### src/rtl/alarm_timer_unit.sv
// Alarm time register with match flags, a snooze countdown and a beep
// generator that modulates the buzzer while the control unit requests a ring.
module alarm_timer_unit #(
   parameter int SNOOZE_SECS = 300,
   parameter int BEEP_DIV    = 25000000
) (
   input  logic       Clk,
   input  logic       Reset,
   input  logic       Tick,
   input  logic [4:0] Cur_Hour,
   input  logic [5:0] Cur_Min,
   input  logic       Set_Alarm,
   input  logic [4:0] Set_Hour,
   input  logic [5:0] Set_Min,
   input  logic       Alarm_On,
   input  logic       EN_SNZ,
   input  logic       Sound,
   output logic       AA,
   output logic       C0,
   output logic       CS0,
   output logic [4:0] Alarm_Hour,
   output logic [5:0] Alarm_Min,
   output logic [9:0] Snz_Remain,
   output logic       Buzzer
);

   localparam logic [9:0]  SNZ_LOAD = 10'(SNOOZE_SECS);
   localparam logic [24:0] DIV_LAST = 25'(BEEP_DIV - 1);

   logic [4:0]  alarm_hour_q, alarm_hour_d;
   logic [5:0]  alarm_min_q, alarm_min_d;
   logic        aa_q, aa_d;
   logic        c0_q, c0_d;
   logic [9:0]  snz_q, snz_d;
   logic [24:0] div_q, div_d;
   logic        phase_q, phase_d;
   logic        buzzer_q, buzzer_d;
   logic        match;

   // Compared against the stored alarm, so a same-edge load takes effect one cycle later.
   assign match = (Cur_Hour == alarm_hour_q) && (Cur_Min == alarm_min_q);

   // NOTE: every _d gets a default first so no path through the block infers a latch.
   always_comb begin
      alarm_hour_d = alarm_hour_q;
      alarm_min_d  = alarm_min_q;
      snz_d        = snz_q;
      div_d        = 25'd0;
      phase_d      = 1'b1;
      buzzer_d     = 1'b0;
      aa_d         = Alarm_On & match;
      c0_d         = ~match;

      if (Set_Alarm && (Set_Hour <= 5'd23) && (Set_Min <= 6'd59)) begin
         alarm_hour_d = Set_Hour;
         alarm_min_d  = Set_Min;
      end

      // Load beats decrement; the countdown saturates at zero.
      if (EN_SNZ) begin
         snz_d = SNZ_LOAD;
      end else if (Tick && (snz_q != 10'd0)) begin
         snz_d = snz_q - 10'd1;
      end

      if (Sound) begin
         buzzer_d = phase_q;
         phase_d  = phase_q;
         if (div_q == DIV_LAST) begin
            div_d   = 25'd0;
            phase_d = ~phase_q;
         end else begin
            div_d = div_q + 25'd1;
         end
      end
   end

   // NOTE: sequential state uses non-blocking assignments so all registers update together.
   always_ff @(posedge Clk or negedge Reset) begin
      if (!Reset) begin
         alarm_hour_q <= 5'd0;
         alarm_min_q  <= 6'd0;
         aa_q         <= 1'b0;
         c0_q         <= 1'b0;
         snz_q        <= 10'd0;
         div_q        <= 25'd0;
         phase_q      <= 1'b1;
         buzzer_q     <= 1'b0;
      end else begin
         alarm_hour_q <= alarm_hour_d;
         alarm_min_q  <= alarm_min_d;
         aa_q         <= aa_d;
         c0_q         <= c0_d;
         snz_q        <= snz_d;
         div_q        <= div_d;
         phase_q      <= phase_d;
         buzzer_q     <= buzzer_d;
      end
   end

   assign AA         = aa_q;
   assign C0         = c0_q;
   assign CS0        = (snz_q == 10'd0);
   assign Alarm_Hour = alarm_hour_q;
   assign Alarm_Min  = alarm_min_q;
   assign Snz_Remain = snz_q;
   assign Buzzer     = buzzer_q;

endmodule

### config.mk
export PLATFORM = ihp-sg13g2
export DESIGN_NAME = alarm_timer_unit
export DESIGN_NICKNAME = d
export VERILOG_FILES = /design/src/rtl/alarm_timer_unit.sv
export SDC_FILE = /design/constraint.sdc
export NUM_CORES = 1
export LEC_CHECK = 0
export BUFFER_PORTS_ARGS = -buffer_cell sg13g2_buf_2
export CAP_MARGIN = 20
export CORE_ASPECT_RATIO = 0.9
export CORE_UTILIZATION = 55
export DETAILED_ROUTE_END_ITERATION = 7
export GPL_TIMING_DRIVEN = 0
export PLACE_DENSITY = 0.81
export SETUP_SLACK_MARGIN = 0.3
export SYNTH_ARGS = -nofsm -noshare
export SYNTH_HDL_FRONTEND = slang
export SYNTH_SLANG_ARGS = --single-unit
### constraint.sdc
create_clock -name Clk -period 1.4 [get_ports Clk]
set_input_delay 0.21 -clock Clk [delete_from_list [all_inputs] [get_ports Clk]]
set_output_delay 0.21 -clock Clk [all_outputs]
set_load 0.02 [all_outputs]
Yosys cells after proc, flatten, opt, wreduce, memory -nomap -nowiden --
Index checks and enable logic that the tools add are counted.
Word-level totals: bits in registers 50, bits of input ports 29, output and inout port bits 25, word-level logic and storage cells 33
Cells by class: add/subtract/negate cells 2, $lt $le $gt $ge 2, equal/unequal tests 4, muxes and demuxes 7, bitwise logic cells 3, reduce and logical (&&, ||, !) cells 7
Operators by type and width (count):
- 25-bit 2-to-1 mux | 2
- 25-bit by 1-bit adder with 25-bit output, second input constant | 1
- 25-bit == test, second input constant | 1
- 10-bit 2-to-1 mux | 2
- 10-bit zero test | 1
- 10-bit nonzero test | 1
- 10-bit by 1-bit subtractor with 10-bit output, second input constant | 1
- 6-bit == test | 1
- 6-bit <= comparator, second input constant | 1
- 5-bit == test | 1
- 5-bit <= comparator, second input constant | 1
- 1-bit logical AND | 4
- 1-bit 2-to-1 mux | 3
- 2-bit by 1-bit != test with 1-bit output, second input constant | 1
- 1-bit inverter | 2
- 2-bit nonzero test | 1
- 1-bit bitwise AND | 1

Depth between registers and ports, before layout --
Gate-level depths: netlist of the first run.
word-level depth 4, depth in mapped cells 6

Worst setup path before layout of the first run --
Ideal clock, no wire load.
path kind register to register, start point register div_q[0], end point register div_q[16], setup time 0.139 ns, arrival time 0.957 ns, required time 1.261 ns, path slack 0.304 ns, stages on the path, launching flop included 6, path buffers 1, period minus slack after synthesis 1.096 ns, cell sequence dfrbpq_1 -> nand4_1 -> buf_4 -> nor3_2 -> nand4_1 -> a221oi_1
Between the ends: longest elaborated chain between the ends 3, elaborated cells between the ends (all ways) 4, those cells by class add/sub: 1; eq/ne: 1; mux: 2
RTL lines:
- start: declaration | RTL line 35 | logic [24:0] div_q, div_d;
- start signal: assignment | RTL line 95 | div_q <= div_d;
- 25-bit by 1-bit adder with 25-bit output or 25-bit == test (tied branches) | RTL line 73, 69
- 25-bit 2-to-1 mux * | RTL line 69 | if (div_q == DIV_LAST) begin
- 25-bit 2-to-1 mux * | RTL line 66 | if (Sound) begin
- via div_d[16] | RTL line 35
The timed path passes the listed nets; every way through them passes the cells marked *. A chain may end at the register's enable or synchronous reset.

Worst setup path after layout of the first run --
start point register div_q[5], end point register div_q[17]
Same word-level chain as after synthesis.

==> results of run 1 <==
[worst min-delay path, stage by stage]
cell and delay (ns):
buf_2 0.06, inv_1 0.03, nor2_1 0.03
[layer usage]
metal,up-vias,global-route usage
Metal2,1081,0.1955
Metal5,-,0
Metal1,1210,-
Metal3,93,0.1275
Metal4,0,0.004249
[timing repair]
item,4_1_cts,5_1_grt
resized for setup,39,21
hold buffers,0,0
endpoints found under the setup margin,21,20
setup buffers,29,9
pin swaps,28,12
[through the flow]
stage | hold WS (ns) | utilization | area, um^2 | instances | setup TNS (ns)
3_5_place_dp | 0.2624 | 0.6535 | 5269 | 328 | -0.2019
2_1_floorplan | 0.2352 | - | 4679 | 260 | 0
5_1_grt | 0.08615 | 0.7514 | 6058 | 381 | 0
4_1_cts | 0.1081 | 0.7264 | 5857 | 372 | 0
3_3_place_gp | 0.2490 | 0.6400 | 5160 | 313 | 0
6_report | 0.1094 | 0.7514 | 6058 | 381 | 0
[cell families (layout without fill, tap and decap cells)]
group,count (synthesis),in the layout,share of synthesized area
and+or+nand+nor,117,117,0.2458
AOI/OAI and AO/OA,32,32,0.07173
buffers and inverters,24,145,0.03490
muxes,12,12,0.04653
xor gates and xnor gates,25,25,0.07755
DFF,50,50,0.5235
[layout by cell type, fill, tap and decap left out, types with 6 or more instances in the layout]
cell type  instances
buf_8              7
xor2_1            14
dfrbpq_1          28
nor2_1            20
mux2_1            12
buf_4             11
nand3_1           15
and2_1             8
dfrbpq_2          22
o21ai_1           17
buf_2             61
inv_1             21
nand2_1            9
nor4_2             8
nor3_1             6
or2_1              6
a221oi_1           7
buf_1             44
or3_1              6
nor3_2             9
xnor2_1           11
nand4_1           12
[synth_stat cells]
master    instances  area share
or3_1             6       0.016
and3_1            3      0.0081
nor4_1            9       0.021
nor3_1           13       0.025
nand3b_1          2      0.0054
and4_1            3      0.0093
nor2b_1           1      0.0019
nand4_1          12       0.028
a21o_1            2      0.0054
or2_1             6       0.012
nand3_1          15       0.029
a221oi_1          7       0.022
buf_2             1      0.0019
nor4_2            1      0.0047
mux2_1           12       0.047
dfrbpq_1         50        0.52
nor3_2            2      0.0070
or4_1             4       0.012
and2_1            9       0.017
buf_1             6      0.0093
nor2_1           21       0.033
a21oi_1           6       0.012
buf_4             2      0.0062
xnor2_1          11       0.034
nand2b_1          1      0.0019
inv_1            15       0.017
o21ai_1          17       0.033
xor2_1           14       0.043
nand2_1           9       0.014
[area by class of cell]
cell class | count | area [um^2] | share of cell area
buffer | 9 | 92.53 | 0.01527
clock inverter | 6 | 32.66 | 0.005391
inverter | 15 | 81.65 | 0.01348
clock buffer | 9 | 130.6 | 0.02156
multi-input combinational | 186 | 2212 | 0.3651
timing repair buffer | 106 | 1020 | 0.1683
sequential | 50 | 2489 | 0.4109
[flip-flops by register name (all words and copies together) (netlist names)]
| register | flops |
|---|---|
| AA | 1 |
| Snz_Remain | 10 |
| Alarm_Min | 6 |
| div_q | 25 |
| Alarm_Hour | 5 |
| C0 | 1 |
| phase_q | 1 |
| Buzzer | 1 |
[final timing paths]
check | cells past startpoint | from | to
max in group asynchronous | 4 | Reset | Snz_Remain[4]
max reg2reg | 8 | div_q[5] | div_q[17]
max | 8 | div_q[5] | div_q[17]
min in group asynchronous | 2 | Reset | div_q[7]
min | 3 | Alarm_On | AA
min reg2reg | 1 | phase_q | Buzzer
[power breakdown]
part | internal, mW | switching (mW) | total [mW]
registers | 1.98 | 0.0340 | 2.01
clock network | 0.250 | 0.315 | 0.565
logic | 0.115 | 0.126 | 0.241
total | 2.34 | 0.475 | 2.82
==> impl_metrics.tcl, run 1 <==
set metrics [dict create \
    layout_min_cycle_time_ns 1.200 \
    ff2ff_setup_slack_ns 0.20 \
    drt.antenna.violating_nets 0 \
    ioPinCount 54 \
    post_route_clock_period_utilization 0.8568 \
    worst_slew_pin_slew_ns 0.2572 \
    critPathBufInv 4 \
    grt.overflow.total 0 \
    grt_pass1_vias 2442 \
    antenna-diode-count 0 \
    worst_setup_path_start_kind "flip-flop" \
    nets 406 \
    postRouteWirelength_mm 9.804 \
    totalPowerFinal_mw 2.817 \
    cpMaxStageDelayCell "dfrbpq_2" \
    cts_tree "done" \
    share_of_cells_above_drive_strength_1 0.3255 \
    cts.path.max_buffers 2 \
    mappedNetlistNets 289 \
    pre_cts_setup_slack_ns -0.07929 \
    post_synth_num_cell_types 29 \
    global_router_s_overall_resource_usage 0.07982 \
    drv_fanout 0 \
    top_layer_used "Metal4" \
    portion_of_the_post_synthesis_area_used_by_sequential_elements 0.5235 \
    hold_violation_count_in_the_final_report 0 \
    tritoncts.num_buffers 9 \
    routed-via-count 2384 \
    report.final.slew_viol_count 0 \
    tritoncts_num_sinks 50 \
    synth-seq-cells 50 \
    p_leak_nw 167.9 \
    critPathMostFrequentCell "buf_8" \
    yosys_warnings 1 \
    die_height_um 122.5 \
    pwrdens_nw_per_um2 465.0 \
    routedWlPerCell_um 25.73 \
    required_ns 1.51 \
    status "completed" \
    placement.io_buffers 53 \
    n_tap_cell 0 \
    syn-instance-count 260 \
    floorplan.rows 22 \
    cts.htree.levels 3 \
    critical-path-top-delay-family "simple AND/OR/NAND/NOR gates" \
    place.detailed.hpwl_mm 6.451 \
    route.metal3.wl_mm 4.228 \
    fp.dieArea_um2 16200 \
    finalClockSkew_ns 0.008248 \
    worstPathCellList "nand4_1, buf_2, buf_8, or3_1, buf_8, buf_16, or4_1, a21oi_2" \
    clk_pin_slew_ns 0.05 \
    floorplan.die.width_um 132.2 \
    clk_latency_ns 0.24 \
    synth.cell_area_um2 4679 \
    metal4_wirelength_um 538 \
    first_pass_iters 4 \
    route.layer.metal2.wl_mm 5.037 \
    crit_path_max_incr_delay_ns 0.21 \
    cap_viol_max_count 0 \
    initialDrtViolationCount 109 \
    endpoint_kind "flip-flop" \
    worst_supply_voltage_drop_on_vdd_mv 4.942 \
    crit_type "flip-flop to flip-flop" \
    grt_antenna_before_repair 0 \
    syn_avg_cell_area_um2 18.00 \
    fmax_mhz 833.6 \
    via_per_inst 6.257 \
    flow.area_growth_from_synthesis_pct 29.47 \
    first_pass_grt_wire_length_mm 14.82 \
    setup-violations-final 0 \
    final_critical_path_setup_slack_ns 0.2004 \
    core_footprint_um2 8063 \
    fill_cells 327 \
    grt_max_degree 9 \
    grt_setup_unrepaired "yes" \
    cts_root_buf "buf_4" \
    maxSlewHeadroom 0.8974 \
    drc_errors 0 \
    floorplan.initialDensity 0.5803 \
    gp_routability_congestion 0.5455 \
    path_max_fanout 8 \
    worstHoldPathType "input port to flip-flop" \
    worstPathArrival_ns 1.31 \
]
No activity file was read; power rests on OpenSTA's default activity.
==> run 2: changes to the inputs <==
PLACE_DENSITY = unset   (was 0.81)
PLACE_DENSITY_LB_ADDON = 0.1   (was unset)
SKIP_CTS_REPAIR_TIMING = 1   (was unset)
SLEW_MARGIN = 20   (was unset)
==> run 2 against run 1 <==
Against the previous run: total power is essentially flat; clock skew grew 0.0056 ns; flip-flop and latch count is the same; clock-buffer cell count is the same; sequential power is essentially flat; combinational power shrank 2%; routed wire length shrank 5.0%; cell count grew 2.9%.
==> impl_metrics.tcl, run 2 (same netlist as run 1, synthesis figures left out) <==
set metrics [dict create \
    tritoncts.num_buffers 9 \
    setup-violations-final 0 \
    worst_hold_stages 3 \
    route.metal3.wl_mm 4.185 \
    gp_routability_congestion 0.5567 \
    share_of_cells_above_drive_strength_1 0.2806 \
    cts_root_buf "buf_4" \
    required_ns 1.50 \
    n_tap_cell 0 \
    worst_supply_voltage_drop_on_vdd_mv 3.284 \
    cts.path.max_buffers 2 \
    place.detailed.hpwl_mm 6.275 \
    core_footprint_um2 8063 \
    drv_fanout 0 \
    floorplan.die.width_um 132.2 \
    cts.htree.levels 3 \
    grt_max_degree 9 \
    fmax_mhz 785.8 \
    nets 417 \
    p_leak_nw 165.1 \
    worst_setup_path_start_kind "flip-flop" \
    finalSetupTns_ns 0 \
    grt_setup_unrepaired "yes" \
    worstPathArrival_ns 1.37 \
    drc_errors 0 \
    ioPinCount 54 \
    global_router_s_overall_resource_usage 0.07159 \
    clk_pin_slew_ns 0.05 \
    crit_type "flip-flop to flip-flop" \
    grt.overflow.total 0 \
    fin_worst_hold_slack_ns 0.1364 \
    cap_viol_max_count 0 \
    largest_reg_flops 25 \
    dp_cells 328 \
    routed-via-count 2392 \
    clk_pwr_share 0.201 \
    first_pass_grt_wire_length_mm 13.31 \
    post_route_clock_period_utilization 0.9090 \
    finalNonFillerCells 392 \
    floorplan.rows 22 \
    hold_violation_count_in_the_final_report 0 \
    metal4_wirelength_um 404 \
    fp.dieArea_um2 16200 \
    antenna-diode-count 0 \
    mostFrequentLayoutCell "buf_1" \
    clk_latency_ns 0.24 \
    power_switching_mw 0.4776 \
    path_max_fanout 8 \
    worstHoldPathType "input port to flip-flop" \
    maxSlewHeadroom 0.9004 \
    tritoncts_num_sinks 50 \
    layout_min_cycle_time_ns 1.273 \
    largest_register "div_q" \
    placement.io_buffers 53 \
    die_height_um 122.5 \
    floorplan.initialDensity 0.5803 \
    grt_antenna_before_repair 0 \
    cts_tree "done" \
    endpoint_kind "flip-flop" \
    share_seq_of_total_power 0.715 \
    r2r.worst_path.cells 8 \
    via_per_inst 6.102 \
    combinationalPowerShare 0.084 \
    routedWlPerCell_um 23.75 \
    utilization 0.7565 \
    route.layer.metal2.wl_mm 4.720 \
    postRouteWirelength_mm 9.310 \
    report.final.slew_viol_count 0 \
    pwrdens_nw_per_um2 461.9 \
    finalClockSkew_ns 0.01388 \
    grt_pass1_vias 2224 \
    first_pass_iters 4 \
    p_int_mw 2.340 \
    ff2ff_setup_slack_ns 0.13 \
    drt.antenna.violating_nets 0 \
    flow.area_growth_from_synthesis_pct 30.36 \
    status "completed" \
    initialDrtViolationCount 147 \
    switching_share 0.1695 \
    mostFrequentLayoutCells "buf_1 (59), buf_2 (55), dfrbpq_1 (33)" \
    worst_slew_pin_slew_ns 0.2498 \
]
==> run 2: changes by cell type in the layout (fill, tap and decap cells not counted), moves of 2 or more <==
cell,before,now
nor3_2,9,7
buf_1,44,59
dfrbpq_1,28,33
nor3_1,6,8
dfrbpq_2,22,17
buf_2,61,55
buf_4,11,13
==> run 2: worst paths after layout <==
path / from / endpoint
max in group asynchronous: Reset / Snz_Remain[1]
min: Alarm_On / AA
min reg2reg: phase_q / Buzzer
min in group asynchronous: Reset / phase_q
max reg2reg: div_q[1] / div_q[17]
max: div_q[1] / div_q[17]
==> run 2: critical path, cell delays in order (launching register included) <==
cell and delay (ns):
dfrbpq_2 0.21, nand4_1 0.17, buf_1 0.12, buf_1 0.07
or3_1 0.16, buf_4 0.09, buf_8 0.08, or4_1 0.17
a21oi_2 0.08
==> run 2: layout make-up <==
type                       instances  area, um^2
timing repair buffer             117        1112
inverter                          15       81.65
multi-input combinational        186        2179
fill                             334        1963
clock inverter                     6       32.66
sequential                        50        2480
buffer                             9       83.46
clock buffer                       9       130.6
==> run 2: power by group through the flow <==
stage / Clock [mW] / Sequential (mW) / Combinational (mW)
6_report: 0.567 / 2.01 / 0.236
5_1_grt: 0.638 / 2.02 / 0.256
4_1_cts: 0.583 / 2.01 / 0.234
3_5_place_dp: 0 / 2.03 / 0.234
3_3_place_gp: 0 / 2.03 / 0.222
2_1_floorplan: 0 / 2.06 / 0.0883
==> run 2: metal layers <==
layer / part of all wire / GRT usage
Metal2: 0.51 / 0.1734
Metal3: 0.45 / 0.1188
Metal4: 0.043 / 0
Metal5: 0 / 0
==> run 2: through the flow <==
step / power [mW] / area [um^2] / worst slack (ns)
floorplan: 2.148 / 4679 / 0.3039
global route: 2.911 / 6100 / 0.05069
detailed placement: 2.269 / 5269 / -0.06732
CTS: 2.826 / 5432 / -0.09466
finish: 2.818 / 6100 / 0.1273
global placement: 2.256 / 5160 / 0.05570
==> run 3: changes to the inputs <==
CORE_ASPECT_RATIO = 0.5   (was 0.9)
==> run 3 against run 2 <==
Against the previous run: clock power decreased by 1%; via count decreased by 0.46%; clock skew decreased by 0.0098 ns; non-clock buffer count decreased by 11; register-to-register slack improved by 0.04 ns; hold slack improved by 0.0077 ns; combinational power increased by 3%; maximum frequency increased by 2.9%; flip-flop and latch count unchanged; cell count decreased by 2.8%; first-iteration DRC count increased by 31%.
==> impl_metrics.tcl, run 3 (same netlist as run 1, synthesis figures left out) <==
set metrics [dict create \
    status "completed" \
    die_height_um 100.2 \
    maxSlewHeadroom 0.8940 \
    route.layer.metal2.wl_mm 5.103 \
    first_pass_grt_wire_length_mm 13.74 \
    storage_cell_area_um2 2488 \
    clk_pin_slew_ns 0.05 \
    cts_tree "done" \
    path_max_fanout 5 \
    placement.io_buffers 53 \
    worst_hold_startpoint "Alarm_On" \
    report.final.slew_viol_count 0 \
    critical-path-top-delay-family "simple AND/OR/NAND/NOR gates" \
    worst_hold_stages 3 \
    drt.antenna.violating_nets 0 \
    cap_viol_max_count 0 \
    fp.dieArea_um2 16580 \
    worst_supply_voltage_drop_on_vdd_mv 4.196 \
    cts.path.max_buffers 2 \
    footprint_of_the_multi_input_gates_um2 2128 \
    mostFrequentLayoutCells "buf_2 (57), buf_1 (46), dfrbpq_1 (29)" \
    finalNonFillerCells 381 \
    crit_type "flip-flop to flip-flop" \
    hold_violation_count_in_the_final_report 0 \
    grt_max_degree 9 \
    worstPathArrival_ns 1.32 \
    dp_cells 329 \
    required_ns 1.49 \
    critPathBufInv 3 \
    grt_antenna_before_repair 0 \
    worstHoldPathType "input port to flip-flop" \
    layout_min_cycle_time_ns 1.237 \
    drv_fanout 0 \
    place.detailed.hpwl_mm 6.483 \
    tritoncts.num_buffers 9 \
    gp_routability_congestion 0.5736 \
    initialDrtViolationCount 193 \
    tritoncts_num_sinks 50 \
    critical_path.reg2reg.startpoint "div_q[2]" \
    r2r.worst_path.cells 7 \
    mostFrequentLayoutCell "buf_2" \
    worst_setup_path_start_kind "flip-flop" \
    whs_endpoint "AA" \
    largest_reg_flops 25 \
    finalClockSkew_ns 0.004028 \
    global_router_s_overall_resource_usage 0.07350 \
    antenna-diode-count 0 \
    largest_register "div_q" \
    utilization 0.7590 \
    worst_slew_pin_slew_ns 0.2658 \
    grt.overflow.total 0 \
    floorplan.die.width_um 165.4 \
    pwrdens_nw_per_um2 471.8 \
    drc_errors 0 \
    first_pass_iters 4 \
    floorplan.initialDensity 0.5948 \
    clk_latency_ns 0.23 \
    fmax_mhz 808.5 \
    grt_pass1_vias 2284 \
    post_route_clock_period_utilization 0.8835 \
    n_tap_cell 0 \
    fill_cells 323 \
    share_of_cells_above_drive_strength_1 0.2966 \
    endpoint_kind "flip-flop" \
    routed-via-count 2381 \
    core_footprint_um2 7867 \
    floorplan.rows 16 \
    setup-violations-final 0 \
    routedWlPerCell_um 25.27 \
    cts.htree.levels 3 \
    flow.area_growth_from_synthesis_pct 27.61 \
    via_per_inst 6.249 \
    timing.rr.end "div_q[13]" \
    p_leak_nw 158.4 \
    ff2ff_setup_slack_ns 0.16 \
    totalPowerFinal_mw 2.817 \
    grt_setup_unrepaired "yes" \
    ioPinCount 54 \
    nets 406 \
    postRouteWirelength_mm 9.628 \
    crit_path_max_incr_delay_ns 0.21 \
    cts_root_buf "buf_4" \
    cpMaxStageDelayCell "dfrbpq_2" \
    route.metal3.wl_mm 4.159 \
    worstPathCellList "nand4_1, buf_4, buf_16, buf_2, nor4_1, xnor2_1, nor3_1" \
    metal4_wirelength_um 365 \
]
run 3: layout make-up:
type | instances | share of cell area
Sequential cell | 50 | 0.4166
Multi-Input combinational cell | 186 | 0.3564
Timing Repair Buffer | 106 | 0.1720
Clock buffer | 9 | 0.02188
Buffer | 9 | 0.01398
Inverter | 15 | 0.01367
Clock inverter | 6 | 0.005469
run 3: tightest hold or removal path, stage by stage:
cell    delay [ns]
buf_2         0.06
inv_1         0.04
nor2_1        0.04
run 3: worst max-delay path by stage:
stage               cells after the start      from  slack [ns]         to
global route                            7  div_q[2]        0.11  div_q[13]
floorplan                               5  div_q[0]        0.30  div_q[16]
global placement                        5  div_q[0]        0.10  div_q[16]
finish                                  7  div_q[2]        0.16  div_q[13]
CTS                                     6  div_q[0]       -0.13  div_q[22]
detailed placement                      6  div_q[0]        -0.1  div_q[22]
run 3: layer usage:
layer / GRT usage / share of wire
Metal5: 0 / 0
Metal2: 0.1788 / 0.53
Metal3: 0.1223 / 0.43
Metal4: 0 / 0.038
run 3: power by group:
group          internal (mW)  total (mW)  switching [mW]
combinational          0.117       0.243           0.126
sequential              1.98        2.01          0.0374
clock                  0.250       0.560           0.310
total                   2.34        2.82           0.473
run 3: per-stage QoR:
step / setup slack, ns / hold WS, ns / instance area [um^2] / TNS [ns]
global placement: 0.1027 / 0.2447 / 5160 / 0
finish: 0.1631 / 0.1441 / 5971 / 0
floorplan: 0.3039 / 0.2352 / 4679 / 0
detailed placement: -0.09601 / 0.2512 / 5276 / -0.3455
global route: 0.1148 / 0.1215 / 5971 / 0
CTS: -0.1329 / 0.1339 / 5440 / -0.5647
